`src/rtl/fpg8_cu_pkg.sv`:
```
// Shared definitions for the FPG8 control unit: opcodes, state encoding,
// timeout limit and the internal strobe bundle.
package fpg8_cu_pkg;

  localparam logic [3:0] OP_ADD  = 4'd0;
  localparam logic [3:0] OP_SUB  = 4'd1;
  localparam logic [3:0] OP_AND  = 4'd2;
  localparam logic [3:0] OP_OR   = 4'd3;
  localparam logic [3:0] OP_LD   = 4'd4;
  localparam logic [3:0] OP_ST   = 4'd5;
  localparam logic [3:0] OP_BR   = 4'd6;
  localparam logic [3:0] OP_HALT = 4'd7;

  localparam int unsigned CU_TIMEOUT_LIMIT = 15;
  localparam int unsigned CU_CNT_W         = 4;

  typedef enum logic [4:0] {
    StFetch0 = 5'd0,
    StFetch1 = 5'd1,
    StFetch2 = 5'd2,
    StDecode = 5'd3,
    StExa0   = 5'd4,
    StExa1   = 5'd5,
    StExa2   = 5'd6,
    StLd0    = 5'd7,
    StLd1    = 5'd8,
    StLd2    = 5'd9,
    StSt0    = 5'd10,
    StSt1    = 5'd11,
    StSt2    = 5'd12,
    StBr0    = 5'd13,
    StHalt   = 5'd14,
    StFault  = 5'd15
  } cu_state_e;

  typedef struct packed {
    logic pc_out;
    logic pc_in;
    logic pc_inc;
    logic mar_in;
    logic mdr_in;
    logic mdr_out;
    logic ir_in;
    logic ir_offset_out;
    logic rf_rs1_out;
    logic rf_rs2_out;
    logic rf_rd_in;
    logic a_in;
    logic z_in;
    logic z_out;
    logic mem_rd;
    logic mem_wr;
    logic [1:0] alu_op;
    logic halted;
    logic fault;
  } cu_ctrl_t;

  // States that stall on mem_ready and are subject to the timeout.
  function automatic logic is_wait_state(cu_state_e st);
    return (st == StFetch1) || (st == StLd1) || (st == StSt2);
  endfunction

endpackage

```
`src/rtl/cu_wait_timer.sv`:
```
// Memory wait counter: counts not-ready cycles while in a wait state and
// clears whenever the FSM is outside one (i.e. on every fresh entry).
module cu_wait_timer
  import fpg8_cu_pkg::*;
(
  input  logic clk_i,
  input  logic reset_i,
  input  logic wait_i,
  input  logic ready_i,
  output logic expired_o
);

  localparam logic [CU_CNT_W-1:0] Limit = CU_CNT_W'(CU_TIMEOUT_LIMIT);

  logic [CU_CNT_W-1:0] count_q, count_d;

  // Next count: clear outside wait states, saturate at the limit.
  always_comb begin
    count_d = count_q;
    if (!wait_i) begin
      count_d = '0;
    end else if (!ready_i && (count_q != Limit)) begin
      count_d = count_q + CU_CNT_W'(1);
    end
  end

  // Count register with synchronous reset.
  always_ff @(posedge clk_i) begin
    if (reset_i) begin
      count_q <= '0;
    end else begin
      count_q <= count_d;
    end
  end

  assign expired_o = wait_i && (count_q == Limit);

endmodule

```
`src/rtl/control_unit.sv`:
```
// FPG8 hardwired Moore control unit. Define CU_MEM_TIMEOUT_EN to add the
// memory wait timeout and the sticky FAULT state; otherwise waits are unbounded.
module control_unit
  import fpg8_cu_pkg::*;
(
  input  logic       clk,
  input  logic       reset,
  input  logic [3:0] opcode,
  input  logic       S,
  input  logic       z_flag,
  input  logic       mem_ready,
  output logic       PC_out,
  output logic       PC_in,
  output logic       PC_inc,
  output logic       MAR_in,
  output logic       MDR_in,
  output logic       MDR_out,
  output logic       IR_in,
  output logic       IR_offset_out,
  output logic       RF_rs1_out,
  output logic       RF_rs2_out,
  output logic       RF_rd_in,
  output logic       A_in,
  output logic       Z_in,
  output logic       Z_out,
  output logic       mem_rd,
  output logic       mem_wr,
  output logic [1:0] ALU_op,
  output logic       halted,
  output logic       fault,
  output logic [4:0] state_out
);

  cu_state_e state_q, state_d;
  // ALU function captured in DECODE so later opcode changes are ignored.
  logic [1:0] alu_op_q, alu_op_d;
  cu_ctrl_t   ctrl, ctrl_out;
  logic       timeout;

`ifdef CU_MEM_TIMEOUT_EN
  logic tmo_expired;

  cu_wait_timer u_wait_timer (
    .clk_i     (clk),
    .reset_i   (reset),
    .wait_i    (is_wait_state(state_q)),
    .ready_i   (mem_ready),
    .expired_o (tmo_expired)
  );

  assign timeout = tmo_expired;
`else
  assign timeout = 1'b0;
`endif

  // Next-state and Moore output decode; ready always beats timeout.
  always_comb begin
    state_d  = state_q;
    alu_op_d = alu_op_q;
    ctrl     = '0;
    unique case (state_q)
      StFetch0: begin
        ctrl.pc_out = 1'b1;
        ctrl.mar_in = 1'b1;
        state_d     = StFetch1;
      end
      StFetch1: begin
        ctrl.mem_rd = 1'b1;
        ctrl.mdr_in = mem_ready;
        if (mem_ready)    state_d = StFetch2;
        else if (timeout) state_d = StFault;
      end
      StFetch2: begin
        ctrl.mdr_out = 1'b1;
        ctrl.ir_in   = 1'b1;
        ctrl.pc_inc  = 1'b1;
        state_d      = StDecode;
      end
      StDecode: begin
        alu_op_d = opcode[1:0];
        if (opcode[3]) begin
          state_d = StFetch0;
        end else begin
          unique case (opcode[2:0])
            3'd0, 3'd1, 3'd2, 3'd3: state_d = StExa0;
            3'd4:    state_d = StLd0;
            3'd5:    state_d = StSt0;
            3'd6:    state_d = (!S || z_flag) ? StBr0 : StFetch0;
            default: state_d = StHalt;
          endcase
        end
      end
      StExa0: begin
        ctrl.rf_rs1_out = 1'b1;
        ctrl.a_in       = 1'b1;
        state_d         = StExa1;
      end
      StExa1: begin
        ctrl.rf_rs2_out = 1'b1;
        ctrl.z_in       = 1'b1;
        ctrl.alu_op     = alu_op_q;
        state_d         = StExa2;
      end
      StExa2: begin
        ctrl.z_out    = 1'b1;
        ctrl.rf_rd_in = 1'b1;
        state_d       = StFetch0;
      end
      StLd0: begin
        ctrl.rf_rs1_out = 1'b1;
        ctrl.mar_in     = 1'b1;
        state_d         = StLd1;
      end
      StLd1: begin
        ctrl.mem_rd = 1'b1;
        ctrl.mdr_in = mem_ready;
        if (mem_ready)    state_d = StLd2;
        else if (timeout) state_d = StFault;
      end
      StLd2: begin
        ctrl.mdr_out  = 1'b1;
        ctrl.rf_rd_in = 1'b1;
        state_d       = StFetch0;
      end
      StSt0: begin
        ctrl.rf_rs1_out = 1'b1;
        ctrl.mar_in     = 1'b1;
        state_d         = StSt1;
      end
      StSt1: begin
        ctrl.rf_rs2_out = 1'b1;
        ctrl.mdr_in     = 1'b1;
        state_d         = StSt2;
      end
      StSt2: begin
        ctrl.mem_wr = 1'b1;
        if (mem_ready)    state_d = StFetch0;
        else if (timeout) state_d = StFault;
      end
      StBr0: begin
        ctrl.ir_offset_out = 1'b1;
        ctrl.pc_in         = 1'b1;
        state_d            = StFetch0;
      end
      StHalt: begin
        ctrl.halted = 1'b1;
      end
      StFault: begin
`ifdef CU_MEM_TIMEOUT_EN
        ctrl.fault = 1'b1;
`else
        state_d = StFetch0;
`endif
      end
      default: state_d = StFetch0;
    endcase
  end

  // State and captured ALU function, synchronous reset to FETCH0.
  always_ff @(posedge clk) begin
    if (reset) begin
      state_q  <= StFetch0;
      alu_op_q <= '0;
    end else begin
      state_q  <= state_d;
      alu_op_q <= alu_op_d;
    end
  end

  // Outputs are forced quiet for the whole reset cycle.
  assign ctrl_out = reset ? '0 : ctrl;

  assign PC_out        = ctrl_out.pc_out;
  assign PC_in         = ctrl_out.pc_in;
  assign PC_inc        = ctrl_out.pc_inc;
  assign MAR_in        = ctrl_out.mar_in;
  assign MDR_in        = ctrl_out.mdr_in;
  assign MDR_out       = ctrl_out.mdr_out;
  assign IR_in         = ctrl_out.ir_in;
  assign IR_offset_out = ctrl_out.ir_offset_out;
  assign RF_rs1_out    = ctrl_out.rf_rs1_out;
  assign RF_rs2_out    = ctrl_out.rf_rs2_out;
  assign RF_rd_in      = ctrl_out.rf_rd_in;
  assign A_in          = ctrl_out.a_in;
  assign Z_in          = ctrl_out.z_in;
  assign Z_out         = ctrl_out.z_out;
  assign mem_rd        = ctrl_out.mem_rd;
  assign mem_wr        = ctrl_out.mem_wr;
  assign ALU_op        = ctrl_out.alu_op;
  assign halted        = ctrl_out.halted;
  assign fault         = ctrl_out.fault;
  assign state_out     = state_q;

endmodule

```
`config.mk`:
```
export PLATFORM = ihp-sg13g2
export DESIGN_NAME = control_unit
export DESIGN_NICKNAME = d
export VERILOG_FILES = /design/src/rtl/fpg8_cu_pkg.sv /design/src/rtl/cu_wait_timer.sv /design/src/rtl/control_unit.sv
export SDC_FILE = /design/constraint.sdc
export NUM_CORES = 1
export LEC_CHECK = 0
export BUFFER_PORTS_ARGS = -buffer_cell sg13g2_buf_2
export CORE_AREA = 25 25 88 91
export CTS_CLUSTER_DIAMETER = 50
export DETAILED_ROUTE_END_ITERATION = 16
export DIE_AREA = 0 0 113 116
export GPL_TIMING_DRIVEN = 0
export HOLD_SLACK_MARGIN = 0.05
export RECOVER_POWER = 25
export SLEW_MARGIN = 20
export SYNTH_ARGS = -nofsm -noshare
export SYNTH_HDL_FRONTEND = slang
export SYNTH_HIERARCHICAL = 1
export SYNTH_SLANG_ARGS = --single-unit
```
`constraint.sdc`:
```
create_clock -name clk -period 1.41 [get_ports clk]
set_input_delay 0.2115 -clock clk [delete_from_list [all_inputs] [get_ports clk]]
set_output_delay 0.2115 -clock clk [all_outputs]
set_load 0.02 [all_outputs]
```
# Word level (Yosys, flattened, before mapping)
# Index checks and enable logic that the tools add are counted.
# totals
regBits	7
latchBits	0
mem_bits_rw	0
romBits	0
elab_cells	62
mem_count	0
# op_classes
n_addsub	0
multipliers	0
n_div	0
n_lt_le_gt_ge	0
n_eq_ne	23
shifts	0
muxes	24
bitwise_logic	1
n_reduce_logical	12
# op_table
cell	count
one-hot mux 5 bit (12 select lines)	1
== test 5 x 4 -> 1 bit (second input constant)	7
== test 5 x 3 -> 1 bit (second input constant)	4
2-to-1 mux 20 bit	1
2-to-1 mux 5 bit	4
one-hot mux 4 bit (4 select lines)	1
2-to-1 mux 1 bit	14
== test 5 x 2 -> 1 bit (second input constant)	2
== test 3 bit (second input constant)	3
OR reduction 2 bit	4
== test 3 x 2 -> 1 bit (second input constant)	2
!= test 2 bit (second input constant)	3
OR reduction 3 bit	2
== test 5 x 1 -> 1 bit (second input constant)	1
logical NOT 5 bit	1
2-to-1 mux 4 bit	1
AND reduction 4 bit	1
OR reduction 4 bit	1
== test 3 x 1 -> 1 bit (second input constant)	1
logical NOT 3 bit	1
2-to-1 mux 2 bit	1
one-hot mux 1 bit (2 select lines)	1
logical NOT 1 bit	1
logical OR 1 bit	1
inverter 1 bit	1

# Longest topological paths before layout
# Gate-level depths: netlist of the first run.
# logic_depth
depth_word	6
mapped_depth	6
mapped_depth_nobuf	4

# Least setup slack after synthesis of the first run
# OpenSTA, ideal clock, no wires.
# synth_timing
path_type	register -> output
startpoint	register state_q[0] (netlist: state_out[0])
endpoint	output PC_inc
t_arrival_ns	1.053
t_required_ns	1.199
setup_slack_ns	0.146
stages_incl_launch_ff	5
n_path_buf	3
path_cell_list	dfrbpq_1 -> buf_8 -> buf_1 -> nor4_1 -> buf_1
# synth_via
elab_chain_len	3
# synth_rtl
item	line	text
start: declaration	control_unit.sv:34	cu_state_e state_q, state_d;
start signal: assignment	control_unit.sv:162	state_q <= StFetch0;
start signal: assignment	control_unit.sv:165	state_q <= state_d;
== test 5 x 2 -> 1 bit	control_unit.sv:61	unique case (state_q)
2-to-1 mux 1 bit	control_unit.sv:61	
2-to-1 mux 20 bit	control_unit.sv:171	assign ctrl_out = reset ? '0 : ctrl;
end: declaration	control_unit.sv:14	output logic PC_inc,
# No other way between the ends.

# Worst setup path after layout of the first run
# layout_timing
startpoint	register state_q[3] (netlist: state_out[3])
endpoint	output MDR_in
# layout_via
elab_chain_len	4
elab_cells_between_ends	6
# layout_rtl
item	line	text
== test 5 x 4 -> 1 bit or == test 5 x 1 -> 1 bit (tied branches)	control_unit.sv:61	
OR reduction 2 bit (no source line)	n/a	
one-hot mux 1 bit (2 select lines) *	control_unit.sv:61	
2-to-1 mux 20 bit *	control_unit.sv:171	
end: declaration	control_unit.sv:16	output logic MDR_in,
# Every way passes the cells marked *; elsewhere a longest branch is shown, timed or not.

==> metrics.txt, run 1 <==
run status=finished clean; max-cap violations=0; critical path type=reg2out; Synth Area per Inst=11.5 sq um; Max Fanout on Critical Path=8; diode count=0; Root Driver=buf_2; clock-pin transition on the worst setup and hold timing paths=0.04 ns; vias in the first global route=911; final hold violations=0; vias post-DR=895; Hold WS=0.246 ns; Post-route DRC=0; Post-Syn Area=1330 sq um; Max Buffers Root-to-Sink=2; yosys warns=3; Synth cell types=28; FP Rows=17; fin. max-slew vios=0; initial antenna violation count=0; Fmax=758 MHz; flops & latches, synth=6; Core Area=4010 sq um; Crit-path slowest cell=dfrbpq_1; GRT Metal2 Usage=11.9%; crit path capture type=output pin; drt wl/cell=22.9 um; sequential area share after synthesis=22.1%; GRT Metal3 Usage=5.21%; starting DRC count in detailed routing=106; RePlAce Congestion=0.492; setup violators final=0; setup TNS=0 ns; cts bufs inserted=3; worst IR drop on VDD=2890 uV; largest net degree at the start of global routing=9; post-layout min period=1.32 ns; actual slew at the worst max-slew pin=0.244 ns; nets=174; Mapped Cells=116; max-fanout violation count=0; grt ovf=0; Routed Antenna Nets=0; IO buf count=30; Worst Clk Skew=0.00262 ns; Crit path arrival time=1.11 ns; global-route wire length before repair=5.95 mm; WP buf/inv=4; via-per-instance ratio=5.49; worst path cell trace=buf_8, nand2b_1, buf_4, buf_1, nor2_1, a21oi_1, nor3_1, buf_2; pwr/cell area=493 nW/um^2; Die H=116 um; Main synth FF type=dfrbpq_1; most common cell after layout, fill and taps aside=buf_2; CP delay by family, top=buffers and inverters; CTS tree=done; Layout area overhead=32.6%; global route hottest layer=Metal2; H-tree levels=1; # clock sinks=6; latest clock arrival within the worst-skew pair=0.14 ns; worst hold path type=in2reg; startpoint class of the critical path=register; Tap Count=0; Leakage Power=146 nW; Total GRT Usage=4.10%; Max stage delay on crit path=0.19 ns; Starting Density=33.2%; grt Metal4 use=0%; RSZ-0062 raised after global routing=no; fin crit share=93.5%; area of the die=13,100 sq um; WP data required=1.20 ns; Routed WL=3.73 mm; commonest non-fill, non-tap cells in the layout=34 x buf_2, 16 x nor2_1, 15 x buf_1; drt first pass iters=4; Final HPWL DP=3.15 mm; Die W=113 um; share of post-route cells with drive strength above 1=27.0%; Slew HR=90.3%; num ports=34
[logic make-up (layout without fill, tap and decap cells)]
family / after synthesis / count (layout) / share of synthesized area (%)
flops: 6 / 6 / 22.1
other cells: 2 / 8 / 1.09
compound gates: 31 / 31 / 24.2
buf+inv: 18 / 59 / 12.3
xor+xnor: 2 / 2 / 2.18
mux: 1 / 1 / 1.36
simple gates: 56 / 56 / 36.8
[routing by layer]
| metal | wire length [um] | part of all wire, % |
|---|---|---|
| Metal2 | 2290 | 62 |
| Metal3 | 1330 | 36 |
| Metal4 | 100 | 2.7 |
| Metal5 | 0 | 0 |
[per-stage QoR]
step	util (%)	setup slack (ns)	total power [mW]	instance area, sq um	std cells
after CTS	43.5	0.0239	0.861	1740	163
after global placement	41.1	0.255	0.748	1650	152
after global routing	44.0	0.00673	0.936	1770	163
after detailed placement	42.5	0.0400	0.773	1710	160
final	44.0	0.0909	0.871	1770	163
after floorplan	-	0.146	0.619	1380	122
[registers in the layout, indices dropped and copies added (netlist names)]
name and count:
state_out 4, alu_op_q 2
[cell usage after synthesis (3+ instances only)]
library cell | instances | area (sq um)
or2_1 | 3 | 27.2
a22oi_1 | 4 | 43.4
nand2_1 | 9 | 65.3
a21oi_1 | 12 | 109
nor2_1 | 16 | 116
and2_1 | 4 | 36.3
nor2b_1 | 3 | 27.2
o21ai_1 | 8 | 72.6
buf_1 | 9 | 65.3
nand2b_1 | 7 | 63.5
dfrbpq_1 | 6 | 294
nor3_1 | 6 | 54.4
a221oi_1 | 5 | 72.6
inv_1 | 5 | 27.2
nor4_1 | 3 | 32.7
[repair_timing]
| item | 4_1_cts | 5_1_grt |
|---|---|---|
| hold buffers | 0 | 0 |
| gates resized for setup | 4 | 8 |
| hold endpoints to repair | 0 | 0 |
| setup buffers | 0 | 0 |
| setup endpoints to repair | 5 | 8 |
[path summary, 6_finish.rpt]
check,from,end,slack (ns),cells after the start
setup / recovery,state_out[3],MDR_in,0.09,8
setup reg to reg,state_out[3],state_out[3],0.20,7
hold / removal,opcode[0],alu_op_q[0],0.25,3
hold reg to reg,alu_op_q[0],alu_op_q[0],0.31,2
[report_power, final]
group          switching (mW)  total (mW)  internal [mW]
Sequential             0.0220       0.295          0.273
Combinational           0.285       0.496          0.211
Clock                  0.0376      0.0795         0.0417
[area by class of cell]
| class | instances | area, sq um |
|---|---|---|
| fillers | 273 | 2240 |
| multi-input cells | 90 | 865 |
| repair buffers | 38 | 352 |
| flip-flops and latches | 6 | 298 |
| plain buffers | 13 | 138 |
| tie cells | 8 | 58.1 |
| clock buffers | 3 | 27.2 |
| inverters | 5 | 27.2 |
[worst register-to-register path: stages, from the launching register on]
cell and delay, ns:
dfrbpq_1 0.19, buf_8 0.09, nand2b_1 0.08, buf_4 0.08, buf_1 0.15, nor4_2 0.17
a221oi_1 0.13, a221oi_1 0.17
(Power assumes the default switching activity.)
==> inputs of run 2 (changes only) <==
--- a/config.mk
+++ b/config.mk
@@ -7,6 +7,7 @@
 export LEC_CHECK = 0
 export BUFFER_PORTS_ARGS = -buffer_cell sg13g2_buf_2
 export CORE_AREA = 25 25 88 91
+export CTS_BUF_LIST = sg13g2_buf_4 sg13g2_buf_8
 export CTS_CLUSTER_DIAMETER = 50
 export DETAILED_ROUTE_END_ITERATION = 16
 export DIE_AREA = 0 0 113 116
==> run 2 against run 1 <==
Via count is 0.22% higher. Worst setup slack got worse by 0.018 ns. Wire length shrank 0.72%. Clock skew decreased by 0.0016 ns. Combinational power barely moved. Sequential share of layout area decreased by 0.10 points. Largest cell class unchanged. Largest power group unchanged.
==> metrics.txt, run 2 (same netlist as run 1, synthesis figures left out) <==
setup violators final=0; clock-pin transition on the worst setup and hold timing paths=0.03 ns; area of the multi-input gates=860 sq um; critical path type=reg2out; run status=finished clean; most common cell after layout, fill and taps aside=buf_2; max-cap violations=0; Post-route DRC=0; nets=174; largest net degree at the start of global routing=9; Worst Clk Skew=0.000980 ns; Final HPWL DP=3.15 mm; Die W=113 um; Die H=116 um; area of the die=13,100 sq um; share of post-route cells with drive strength above 1=26.4%; commonest non-fill, non-tap cells in the layout=31 x buf_2, 16 x nor2_1, 15 x buf_1; fin crit share=94.8%; Tap Count=0; initial antenna violation count=0; CTS tree=done; RSZ-0062 raised after global routing=no; starting DRC count in detailed routing=96; vias post-DR=897; Routed WL=3.70 mm; worst IR drop on VDD=2580 uV; Root Driver=buf_4; grt ovf=0; Max Buffers Root-to-Sink=2; Filler cells=273; Routed Antenna Nets=0; fin. max-slew vios=0; worst hold path type=in2reg; total power=0.904 mW; setup TNS=0 ns; IO buf count=30; startpoint class of the critical path=register; Crit path arrival time=1.13 ns; global-route wire length before repair=5.93 mm; H-tree levels=1; flip-flop count of the largest register after layout=4; Total GRT Usage=4.02%; Layout area overhead=33.4%; RePlAce Congestion=0.492; Slew HR=90.6%; # clock sinks=6; Seq. cell area=298 sq um; DP Worst Slack=0.0400 ns; via-per-instance ratio=5.50; actual slew at the worst max-slew pin=0.236 ns; fin worst setup slack=0.0731 ns; max-fanout violation count=0; Fmax=748 MHz; WP data required=1.20 ns; # hold bufs at CTS=0; crit path capture type=output pin; pwr/cell area=509 nW/um^2; vias in the first global route=910; FP Rows=17; Leakage Power=146 nW; Max Fanout on Critical Path=8; post-layout min period=1.34 ns; drt first pass iters=4; cts bufs inserted=3; Starting Density=33.2%; Core Area=4010 sq um; final hold violations=0; diode count=0; num ports=34; drt wl/cell=22.7 um; latest clock arrival within the worst-skew pair=0.15 ns
[run 2: per-stage QoR]
step | hold WS [ns] | cell area, sq um | util [%] | std cells
finish | 0.238 | 1780 | 44.3 | 163
global route | 0.243 | 1780 | 44.3 | 163
CTS | 0.239 | 1760 | 43.9 | 163
detailed placement | 0.302 | 1710 | 42.5 | 160
global placement | 0.296 | 1650 | 41.1 | 152
floorplan | 0.284 | 1380 | - | 122
[run 2: final cells by class]
cell class / count / share of cell area (%)
Timing Repair Buffer: 38 / 19.8
Buffer: 13 / 7.76
Multi-Input combinational cell: 90 / 48.4
Sequential cell: 6 / 16.8
Inverter: 5 / 1.53
Clock buffer: 3 / 2.45
Tie cell: 8 / 3.27
[run 2: timing repair]
item                       in CTS  in global routing
pin swaps                       0                  0
resized for setup               4                  7
setup endpoints to repair       6                  7
setup buffers                   0                  0
[run 2: path summary, 6_finish.rpt]
check	start	endpoint	slack [ns]	depth (start not counted)
max	state_out[0]	PC_inc	0.07	7
min	opcode[0]	alu_op_q[0]	0.24	3
min reg2reg	alu_op_q[0]	alu_op_q[0]	0.30	2
max reg2reg	state_out[3]	state_out[3]	0.20	7
[run 2: per-layer routing]
metal / GRT usage, % / wire length [um] / vias up
Metal5: 0 / 0 / -
Metal4: 0 / 115 / 0
Metal3: 5.21 / 1330 / 29
Metal2: 11.5 / 2260 / 382
Metal1: - / - / 486
[run 2: critical path, cell delays in order (launching register included)]
cell      delay [ns]
dfrbpq_2        0.19
buf_8           0.07
buf_4           0.09
buf_2           0.10
buf_8           0.09
nor4_1          0.21
buf_1           0.12
buf_2           0.10
[run 2: power breakdown]
group / switching, mW / internal (mW)
clock network: 0.0374 / 0.0773
logic: 0.283 / 0.210
registers: 0.0219 / 0.274
==> inputs of run 3 (changes only) <==
--- a/config.mk
+++ b/config.mk
@@ -5,16 +5,19 @@
 export SDC_FILE = /design/constraint.sdc
 export NUM_CORES = 1
 export LEC_CHECK = 0
-export BUFFER_PORTS_ARGS = -buffer_cell sg13g2_buf_2
+export CELL_PAD_IN_SITES_DETAIL_PLACEMENT = 0
+export CELL_PAD_IN_SITES_GLOBAL_PLACEMENT = 1
 export CORE_AREA = 25 25 88 91
 export CTS_BUF_LIST = sg13g2_buf_4 sg13g2_buf_8
 export CTS_CLUSTER_DIAMETER = 50
 export DETAILED_ROUTE_END_ITERATION = 16
 export DIE_AREA = 0 0 113 116
+export DONT_BUFFER_PORTS = 1
 export GPL_TIMING_DRIVEN = 0
 export HOLD_SLACK_MARGIN = 0.05
+export PLACE_DENSITY_LB_ADDON = 0.1
 export RECOVER_POWER = 25
-export SLEW_MARGIN = 20
+export SLEW_MARGIN = 10
 export SYNTH_ARGS = -nofsm -noshare
 export SYNTH_HDL_FRONTEND = slang
 export SYNTH_HIERARCHICAL = 1
==> run 3 against run 2 <==
Wire length is 7.6% higher. Register-to-register slack worse by 0.07 ns. Design area increased by 1.7%. Critical path type unchanged.
==> metrics.txt, run 3 (same netlist as run 1, synthesis figures left out) <==
run status=finished clean; origin of the critical flop-to-flop path=state_out[0]; via-per-instance ratio=6.11; commonest non-fill, non-tap cells in the layout=17 x buf_1, 13 x nor2_1, 10 x a21oi_1; CTS tree=done; H-tree levels=1; largest net degree at the start of global routing=9; Hold WS=0.167 ns; cts bufs inserted=3; drt wl/cell=28.0 um; diode count=0; Post-route DRC=0; drt first pass iters=4; num ports=34; worst IR drop on VDD=2940 uV; vias in the first global route=891; Starting Density=33.2%; share of post-route cells with drive strength above 1=24.6%; WL Metal2=2.18 mm; Max Buffers Root-to-Sink=2; FP Rows=17; clock-pin transition on the worst setup and hold timing paths=0.03 ns; starting DRC count in detailed routing=59; worst hold path type=in2reg; Hold Startpoint=opcode[0]; dpl cells=130; Leakage Power=148 nW; vias post-DR=868; post-layout min period=1.34 ns; Layout area overhead=35.7%; Fmax=744 MHz; Final HPWL DP=3.13 mm; setup TNS=0 ns; Hold Path Stages=2; fin crit share=95.3%; fin cells=142; area of the die=13,100 sq um; # hold bufs at CTS=0; DP Worst Slack=-0.281 ns; pwr/cell area=564 nW/um^2; critical path type=reg2out; flip-flop count of the largest register after layout=4; Tap Count=0; global-route wire length before repair=6.06 mm; RSZ-0062 raised after global routing=yes; actual slew at the worst max-slew pin=0.486 ns; Routed Antenna Nets=0; total power=1.02 mW; Max Fanout on Critical Path=7; IO buf count=0; Die W=113 um; Metal4 Wirelength=62 um; RePlAce Congestion=0.492; worst path cell trace=buf_8, buf_16, buf_16, buf_16, nor4_2, buf_2; max-cap violations=0; latest clock arrival within the worst-skew pair=0.16 ns; grt ovf=0; Metal3 wire length=1.73 mm; fin. max-slew vios=0; Routed WL=3.98 mm; Worst Clk Skew=0.000672 ns; initial antenna violation count=0; Hold Path Sink=alu_op_q[0]; Total GRT Usage=4.21%; setup violators final=0; Crit path arrival time=1.13 ns; Crit-path slowest cell=nor4_2; Core Area=4010 sq um; Die H=116 um; nets=153; cell depth of the worst flop-to-flop path=8; fin worst setup slack=0.0666 ns; crit path from=state_out[0]; startpoint class of the critical path=register; Filler cells=258; Root Driver=buf_4; max-fanout violation count=0; final hold violations=0; # clock sinks=6; r2r setup slk=0.13 ns; Slew HR=80.6%; reg2reg end=state_out[3]; Max stage delay on crit path=0.27 ns; most common cell after layout, fill and taps aside=buf_1; Worst path most repeated cell=buf_16; WP data required=1.20 ns; crit path capture type=output pin
==> run 3: changes by cell type in the layout (fill, tap and decap cells not counted), sizes merged <==
cell  previous run  this run
buf             54        33
==> run 3: final cells by class <==
class | count | area (sq um) | share of cell area (%)
buffer | 13 | 191 | 10.5
clock buffer | 3 | 43.5 | 2.41
inverter | 5 | 27.2 | 1.51
multi-input combinational | 90 | 922 | 51.0
sequential | 6 | 301 | 16.7
tie | 8 | 58.1 | 3.21
timing repair buffer | 17 | 265 | 14.7
==> run 3: how the worst max path moves through the flow <==
stage | end | slack [ns] | cells past startpoint
finish | PC_inc | 0.07 | 6
global route | PC_inc | -0.04 | 6
CTS | PC_inc | 0.004 | 5
detailed placement | PC_inc | -0.28 | 6
global placement | PC_inc | -0.05 | 4
floorplan | PC_inc | 0.15 | 4
==> run 3: routing by layer <==
layer	GRT usage (%)	share of wire, %
Metal2	10.5	55
Metal3	6.69	44
Metal4	0	1.6
Metal5	0	0
==> run 3: report_power, final <==
group          switching, mW  internal, mW  total [mW]
logic                  0.293         0.289       0.581
registers             0.0428         0.277       0.320
clock network         0.0403        0.0774       0.118
==> run 3: what timing repair did <==
action / in CTS / in global routing
endpoints found under the setup margin: 22 / 14
resized for setup: 25 / 14
setup buffers: 1 / 8
endpoints found under the hold margin: 0 / 0
pin swaps: 4 / 4
==> run 3: worst max-delay path: cells and delay by family, from the launching register on <==
| kind | cells | cell delay [ns] |
|---|---|---|
| buf+inv | 5 | 0.48 |
| flops | 1 | 0.22 |
| simple gates | 1 | 0.27 |
==> run 3: through the flow <==
step	utilization [%]	cell area, sq um
after floorplan	-	1380
after global placement	34.3	1380
after detailed placement	35.7	1430
after CTS	39.4	1580
after global routing	45.1	1810
final	45.1	1810
